===== config.mk =====
export PLATFORM = ihp-sg13g2
export DESIGN_NAME = ymux_n_reg
export DESIGN_NICKNAME = d
export VERILOG_FILES = /design/src/rtl/ymux_pkg.sv /design/src/rtl/ymux_rr_arb.sv /design/src/rtl/ymux_n_reg.sv
export SDC_FILE = /design/constraint.sdc
export NUM_CORES = 1
export LEC_CHECK = 0
export BUFFER_PORTS_ARGS = -buffer_cell sg13g2_buf_2
export CAP_MARGIN = 0
export CORE_AREA = 22 22 85 88
export DETAILED_ROUTE_END_ITERATION = 10
export DIE_AREA = 0 0 107 110
export GPL_ROUTABILITY_DRIVEN = 0
export MAX_ROUTING_LAYER = Metal4
export PLACE_DENSITY = 0.57
export SYNTH_ARGS = -nofsm -noshare
export SYNTH_HDL_FRONTEND = slang
export SYNTH_SLANG_ARGS = --single-unit
export TNS_END_PERCENT = 1

===== constraint.sdc =====
create_clock -name clk -period 2.93 [get_ports clk]
set_input_delay 0.293 -clock clk [delete_from_list [all_inputs] [get_ports clk]]
set_output_delay 0.293 -clock clk [all_outputs]
set_load 0.005 [all_outputs]

===== src/rtl/ymux_pkg.sv =====
// Shared definitions for the ymux_n_reg registered channel multiplexer.
package ymux_pkg;

    // Channel selection modes
    localparam logic MODE_SEL = 1'b0;
    localparam logic MODE_RR  = 1'b1;

    localparam int unsigned DEFAULT_W = 2;
    localparam int unsigned DEFAULT_N = 4;

    typedef enum logic {StEmpty, StFull} state_e;

    // Ceiling log2, never less than 1 so an index port always has a bit
    function automatic int unsigned clog2(input int unsigned n);
        int unsigned r;
        r = 1;
        while ((32'd1 << r) < n) r = r + 1;
        return r;
    endfunction

endpackage


===== src/rtl/ymux_rr_arb.sv =====
// Round-robin search: first requesting channel at or above ptr, wrapping N-1 -> 0.
module ymux_rr_arb
    import ymux_pkg::*;
#(
    parameter int unsigned N = DEFAULT_N,
    localparam int unsigned SW = clog2(N)
) (
    input  logic [N-1:0]  req,
    input  logic [SW-1:0] ptr,
    input  logic          enable,
    output logic [N-1:0]  gnt,
    output logic [SW-1:0] gnt_idx
);

    int unsigned idx;
    logic        found;

    // Scan N positions starting at ptr; the first hit wins
    always_comb begin
        gnt     = '0;
        gnt_idx = '0;
        found   = 1'b0;
        idx     = 0;
        for (int unsigned i = 0; i < N; i++) begin
            idx = int'(ptr) + i;
            if (idx >= N) idx = idx - N;
            if (enable && !found && req[idx[SW-1:0]]) begin
                found                = 1'b1;
                gnt[idx[SW-1:0]]     = 1'b1;
                gnt_idx              = idx[SW-1:0];
            end
        end
    end

endmodule


===== src/rtl/ymux_n_reg.sv =====
// N-channel to one registered output mux with explicit or round-robin selection.
// Optional build macro: YMUX_PARITY_EN adds out_par, the registered parity of out_data.
module ymux_n_reg
    import ymux_pkg::*;
#(
    parameter int unsigned W = DEFAULT_W,
    parameter int unsigned N = DEFAULT_N,
    localparam int unsigned SW = clog2(N)
) (
    input  logic          clk,
    input  logic          rst_n,
    input  logic [N*W-1:0] in_data,
    input  logic [N-1:0]  in_valid,
    output logic [N-1:0]  in_ready,
    input  logic [SW-1:0] sel,
    input  logic          mode,
    output logic [W-1:0]  out_data,
    output logic [SW-1:0] out_ch,
    output logic          out_valid,
    input  logic          out_ready
`ifdef YMUX_PARITY_EN
    ,
    output logic          out_par
`endif
);

    state_e        state_q, state_d;
    logic [W-1:0]  data_q;
    logic [SW-1:0] ch_q;
    logic [SW-1:0] rr_ptr_q;
    logic          slot_free;
    logic [N-1:0]  rr_gnt;
    logic [SW-1:0] rr_idx;
    logic          xfer;
    logic [SW-1:0] xfer_ch;
    logic [W-1:0]  xfer_data;

    ymux_rr_arb #(
        .N(N)
    ) u_arb (
        .req     (in_valid),
        .ptr     (rr_ptr_q),
        .enable  (mode == MODE_RR),
        .gnt     (rr_gnt),
        .gnt_idx (rr_idx)
    );

    // Output register occupancy
    always_ff @(posedge clk or negedge rst_n) begin
        if (!rst_n) state_q <= StEmpty;
        else        state_q <= state_d;
    end

    // A transfer always fills the slot; otherwise a drain empties it
    always_comb begin
        state_d = state_q;
        if (xfer)           state_d = StFull;
        else if (out_ready) state_d = StEmpty;
    end

    // Status outputs; the slot can accept when empty or being drained this cycle
    always_comb begin
        out_valid = (state_q == StFull);
        slot_free = (state_q == StEmpty) || out_ready;
    end

    // Per-channel accept; out-of-range sel grants nothing, and reset masks everything
    always_comb begin
        in_ready = '0;
        if (mode == MODE_RR) begin
            in_ready = rr_gnt & {N{slot_free}};
        end else if (32'(sel) < N) begin
            in_ready[sel] = slot_free;
        end
        if (!rst_n) in_ready = '0;
    end

    // Select the granted channel's data
    always_comb begin
        xfer      = |(in_ready & in_valid);
        xfer_ch   = (mode == MODE_RR) ? rr_idx : sel;
        xfer_data = '0;
        for (int k = 0; k < int'(N); k++) begin
            if (SW'(k) == xfer_ch) xfer_data = in_data[k*W +: W];
        end
    end

    // Output data register and round-robin pointer
    always_ff @(posedge clk or negedge rst_n) begin
        if (!rst_n) begin
            data_q   <= '0;
            ch_q     <= '0;
            rr_ptr_q <= '0;
        end else if (xfer) begin
            data_q <= xfer_data;
            ch_q   <= xfer_ch;
            if (mode == MODE_RR) begin
                rr_ptr_q <= (xfer_ch == SW'(N - 1)) ? '0 : xfer_ch + 1'b1;
            end
        end
    end

    assign out_data = data_q;
    assign out_ch   = ch_q;

`ifdef YMUX_PARITY_EN
    logic par_q;

    // Parity tracks out_data, loaded on the same transfer
    always_ff @(posedge clk or negedge rst_n) begin
        if (!rst_n)    par_q <= 1'b0;
        else if (xfer) par_q <= ^xfer_data;
    end

    assign out_par = par_q;
`endif

endmodule


Word level (Yosys, flattened, before mapping)
Index checks and enable logic that the tools add are counted.
- $lt $le $gt $ge: 14
- divide/modulo/power cells: 0
- eq/ne operators: 4
- reductions and logical operators: 20
- $mul: 0
- bitwise gates (word level): 7
- mux-type cells: 43
- add/sub/neg operators: 8
- shifts and indexed selects: 0
- operators with widths (kind ; count):
    $mux 2 ; 14
    $mux 4 ; 6
    $lt 2x3->1 const B ; 5
    $mux 1 ; 14
    $and 4x4->4 ; 3
    $logic_and 1x1->1 ; 12
    $or 4x4->4 ; 3
    $demux 1 s2 ; 5
    $ge 2x1->1 const B ; 5
    $ge 3x3->1 const B ; 3
    $bmux 1 s2 ; 4
    $sub 2x1->2 const B ; 4
    $add 2x2->3 const B ; 2
    $eq 2x2->1 const A ; 2
    $reduce_or 4->1 ; 1
    $add 2x1->3 const B ; 1
    $ge 2x3->1 const B ; 1
    $logic_not 1->1 ; 3
    $add 2x1->2 const B ; 1
    $eq 1x2->1 const A ; 1
    $eq 2x2->1 const B ; 1
    $logic_not 2->1 ; 1
    $reduce_and 2->1 ; 1
    $reduce_bool 2->1 ; 1
    other kinds (2) ; 2
- flip-flop bits (word level): 7
- latch bits: 0
- memory bits (writable): 0
- ROM bits: 0
- memories kept: 0

Logic depth before layout (Yosys ltp)
- depth after elaboration: 24
- depth in mapped cells: 9

Modules after synthesis
Synthesis repeated with hierarchy kept, for this count alone.
- cells, all modules: 80
- area, all modules: 1222.5 um^2
- by module, submodules not included (module ; area each (um^2) ; cells each ; seq. area each (um^2) ; times used):
    ymux_n_reg ; 854.3 ; 45 ; 342.9 ; 1
    ymux_rr_arb ; 368.2 ; 35 ; 0.0 ; 1

Worst setup path after synthesis
No wires, ideal clock.
- kind: input port to flip-flop
- from: in in_valid[2]
- to: reg rr_ptr_q[1]
- stages on the path: 9
- slack: 1.561 ns
- setup time: 0.138 ns
- required time: 2.792 ns
- arrival time: 1.231 ns
- path buffers: 3
- path through: buf_8 -> or2_1 -> and4_1 -> a221oi_1 -> buf_2 -> o21ai_1 -> or3_1 -> buf_4 -> a221oi_1
- word-level cells in the longest chain between the ends: 22
- ends and longest elaborated chain (item ; RTL line ; RTL):
    start, declared ; ymux_n_reg.sv:13 ; input logic [N-1:0] in_valid,
    $bmux 1 s2 ; ymux_rr_arb.sv:27 ; if (enable && !found && req[idx[SW-1:0]]) begin
    $mux 1 (not written as such) ; ymux_rr_arb.sv:27 ;
    $logic_and 1x1->1 ; ymux_rr_arb.sv:27 ;
    $mux 1 ; ymux_rr_arb.sv:27 ;
    $logic_not 1->1 ; ymux_rr_arb.sv:27 ;
    $logic_and 1x1->1 (2 in a row) ; ymux_rr_arb.sv:27 ;
    $mux 1 ; ymux_rr_arb.sv:27 ;
    $logic_not 1->1 ; ymux_rr_arb.sv:27 ;
    [... 4 more ...] ; - ;
    $logic_and 1x1->1 (2 in a row) ; ymux_rr_arb.sv:27 ;
    $mux 4 ; ymux_rr_arb.sv:27 ;
    $and 4x4->4 ; ymux_n_reg.sv:71 ; in_ready = rr_gnt & {N{slot_free}};
    $mux 4 ; ymux_n_reg.sv:70 ; if (mode == MODE_RR) begin
    $mux 4 ; ymux_n_reg.sv:75 ; if (!rst_n) in_ready = '0;
    $and 4x4->4 ; ymux_n_reg.sv:80 ; xfer = |(in_ready & in_valid);
    $reduce_or 4->1 ; ymux_n_reg.sv:80 ;
    $reduce_and 2->1 (no line) ; - ;
    end signal, assigned ; ymux_n_reg.sv:98 ; rr_ptr_q <= (xfer_ch == SW'(N - 1)) ? '0 : xfer_ch + 1'b1;
    end, declared ; ymux_n_reg.sv:30 ; logic [SW-1:0] rr_ptr_q;
Several ways; a longest one is shown, not always the timed one. The select of a mux whose other input is x is not followed.
A chain may end at the register's enable or synchronous reset.

Worst setup path after layout
- from: reg rr_ptr_q[1]
- to: reg rr_ptr_q[1]
- word-level cells in the longest chain between the ends: 24
- ends and longest elaborated chain (item):
    parallel branches: the longest is 24 deep, another holds $add 2x1->3
Several ways; the timed one is not identified. The select of a mux whose other input is x is not followed.

==> results.md <==
- Clock Power Share: 9.3%
- Synth cell types: 30
- Syn Std Cell Area: 0.00148 sq mm
- Most common cell after layout, fill and taps aside: buf_2
- Run status: finished, final reports clean
- # Post-CTS Setup Buffers: 0
- Critical path class: flip-flop to flip-flop
- Tot GR Track Use: 6.01%
- P_int: 0.313 mW
- Overall Power: 0.456 mW
- Static Leak: 152 nW
- Pin count of the biggest net entering global routing: 9
- N_diodes: 0
- Sequential power share: 45.5%
- DP HPWL: 2980 um
- Hold Crit Class: flip-flop to flip-flop
- RSZ-0062 raised after global routing: no
- Drt initial violations: 91
- Row Count: 17
- Layout cell share with drive strength beyond 1: 24.7%
- Final worst setup slack: 1.14 ns
- Worst setup slack after placement: 1.16 ns
- Multi-input gate area: 974 sq um
- Clk slew on worst S/H paths: 0.04 ns
- CP Data Required Time: 2.94 ns
- Worst slew pin tran: 0.530 ns
- Ports: 27
- Comb pwr share: 45.2%
- TritonCTS buffer count: 3
- Sequential-to-total area share from yosys stat: 23.2%
- Slew headroom: 78.8%
- GRT overflow: 0
- Net Switching: 0.143 mW
- Initial antenna violation count: 0
- Endpoints failing setup: 0
- Synthesized Nets: 133
- Via density per instance: 6.15
- Synth area leaders: dfrbpq_1 23%, a21o_1 5.2%, a21oi_1 4.9%, nand2b_1 4.9%, buf_8 4.8%
- Clock sink count: 7
- Register area: 343 sq um
- Synth top area share: 23.2%
- Die H: 110 um
- Clock Tree Root: buf_2
- Tmin final: 1.79 ns
- Global-route wire length before repair: 5690 um
- Layout area overhead: 14.3%
- Final Hold Fails: 0
- Period Utilization, post-route: 61.2%
- Die ar.: 0.0118 sq mm
- Worst-Skew Late Latency: 0.15 ns
- Cell Pwr Density: 270 mW/mm^2
- CP endpoint kind: flip-flop
- WP data arrival: 1.81 ns
- Post-route DRC: 0
- H-Tree Depth: 1
- Final WL: 3530 um
- Max Transition Viols Final: 0
- Commonest cells after routing, fill and taps aside: 29 x buf_2, 10 x inv_1, 9 x nor2_1
- Number of max-fanout violations in the final report: 0
- Crit-path max FO: 8
- Yosys top cell by area: dfrbpq_1
- Vias in the first global route: 954
- Highest clock rate: 0.557 GHz
- Max-Cap Viols: 0
- Die width: 107 um
- Switch share: 31.4%
- Post-synthesis cell count: 115
- Clock Tree Buf Depth: 2
- # hold bufs at CTS: 0
- Final antenna-violating net count: 0
- Post-CTS Resized: 0
- Router iterations before antenna repair: 4
- Initial Util: 36.5%
- Flops & latches, synth: 7
- Syn Area/Cell: 12.8 sq um
- Fillers: 273
- Max VDD drop: 1.25 mV
- Routed WL per cell: 24.2 um
- Critical Path Source Type: flip-flop
- Vias: 898
- CTS tree: built
- Worst Skew: 0.00204 ns
- Number of nets in the layout: 165
- Yosys Warn Count: 1
- TAP cells: 0
- Core Region: 0.00404 sq mm
- Total negative setup slack: 0 ns
- Port-buffer cells: 26
layer usage:
metal | routed length [um] | global-route usage, %
Metal3 | 1400 | 5.99
Metal2 | 2090 | 12.1
Metal5 | 0 | -
Metal4 | 36 | 0
sequential cells by signal, summed over array words and instances, names as in the netlist:
name and flops:
out_valid 1, out_ch 2, out_data 2, rr_ptr_q 2
path summary, 6_finish.rpt:
kind | start | endpoint | slack [ns] | depth (start not counted)
setup / recovery | rr_ptr_q[1] | rr_ptr_q[1] | 1.14 | 7
hold / removal | out_ch[0] | out_ch[0] | 0.29 | 2
setup reg to reg | rr_ptr_q[1] | rr_ptr_q[1] | 1.14 | 7
hold reg to reg | out_ch[0] | out_ch[0] | 0.29 | 2
max in group asynchronous | rst_n | out_data[0] | 2.34 | 2
min in group asynchronous | rst_n | rr_ptr_q[0] | 0.57 | 2
cell usage after synthesis:
| master | number |
|---|---|
| buf_4 | 2 |
| nor2b_1 | 3 |
| or3_1 | 4 |
| and4_2 | 1 |
| o21ai_1 | 7 |
| nor4_1 | 3 |
| a21oi_2 | 1 |
| nand2b_1 | 8 |
| a21oi_1 | 8 |
| nor2_1 | 9 |
| and3_1 | 2 |
| nand3_1 | 5 |
| nor3_1 | 4 |
| mux2_1 | 3 |
| and4_1 | 1 |
| buf_2 | 1 |
| inv_1 | 9 |
| nor2b_2 | 2 |
| nand3b_1 | 1 |
| a21o_1 | 6 |
| or4_1 | 1 |
| buf_8 | 3 |
| or3_2 | 2 |
| nand4_1 | 3 |
| dfrbpq_1 | 7 |
| nand2_1 | 7 |
| mux2_2 | 1 |
| a221oi_1 | 4 |
| and2_1 | 2 |
| or2_1 | 5 |
kinds of logic (layout without fill, tap and decap cells):
family,after synthesis,in the layout,share of synthesized area (%)
simple gates,63,63,41.7
compound gates,26,26,19.3
buf+inv,15,46,10.7
flops,7,7,23.2
mux,4,4,5.04
cell type report:
type	instances	share of cell area, %
repair buffers	33	17.0
inverters	9	2.91
clock buffers	3	1.61
multi-input cells	93	57.8
clock inverters	1	0.323
flip-flops and latches	7	20.3
power by group through the flow:
stage | combinational (mW) | clock (mW) | sequential [mW]
floorplan | 0.141 | 0 | 0.210
global placement | 0.205 | 0 | 0.210
detailed placement | 0.206 | 0 | 0.210
CTS | 0.208 | 0.0431 | 0.209
global route | 0.229 | 0.0461 | 0.212
finish | 0.206 | 0.0422 | 0.208
through the flow:
step | hold slack (ns) | instance area [sq um] | util (%) | cells
finish | 0.294 | 1690 | 41.7 | 146
global route | 0.327 | 1690 | 41.7 | 146
CTS | 0.301 | 1690 | 41.7 | 146
detailed placement | 0.281 | 1650 | 40.9 | 142
global placement | 0.278 | 1650 | 40.9 | 142
floorplan | 0.273 | 1480 | - | 115
worst max-delay path, cell delays in order (launching register included):
cell	delay, ns
dfrbpq_1	0.23
buf_1	0.16
nand2_1	0.12
a21o_1	0.14
a221oi_1	0.44
o21ai_1	0.17
or3_1	0.25
a221oi_1	0.15
(Power assumes the default switching activity.)
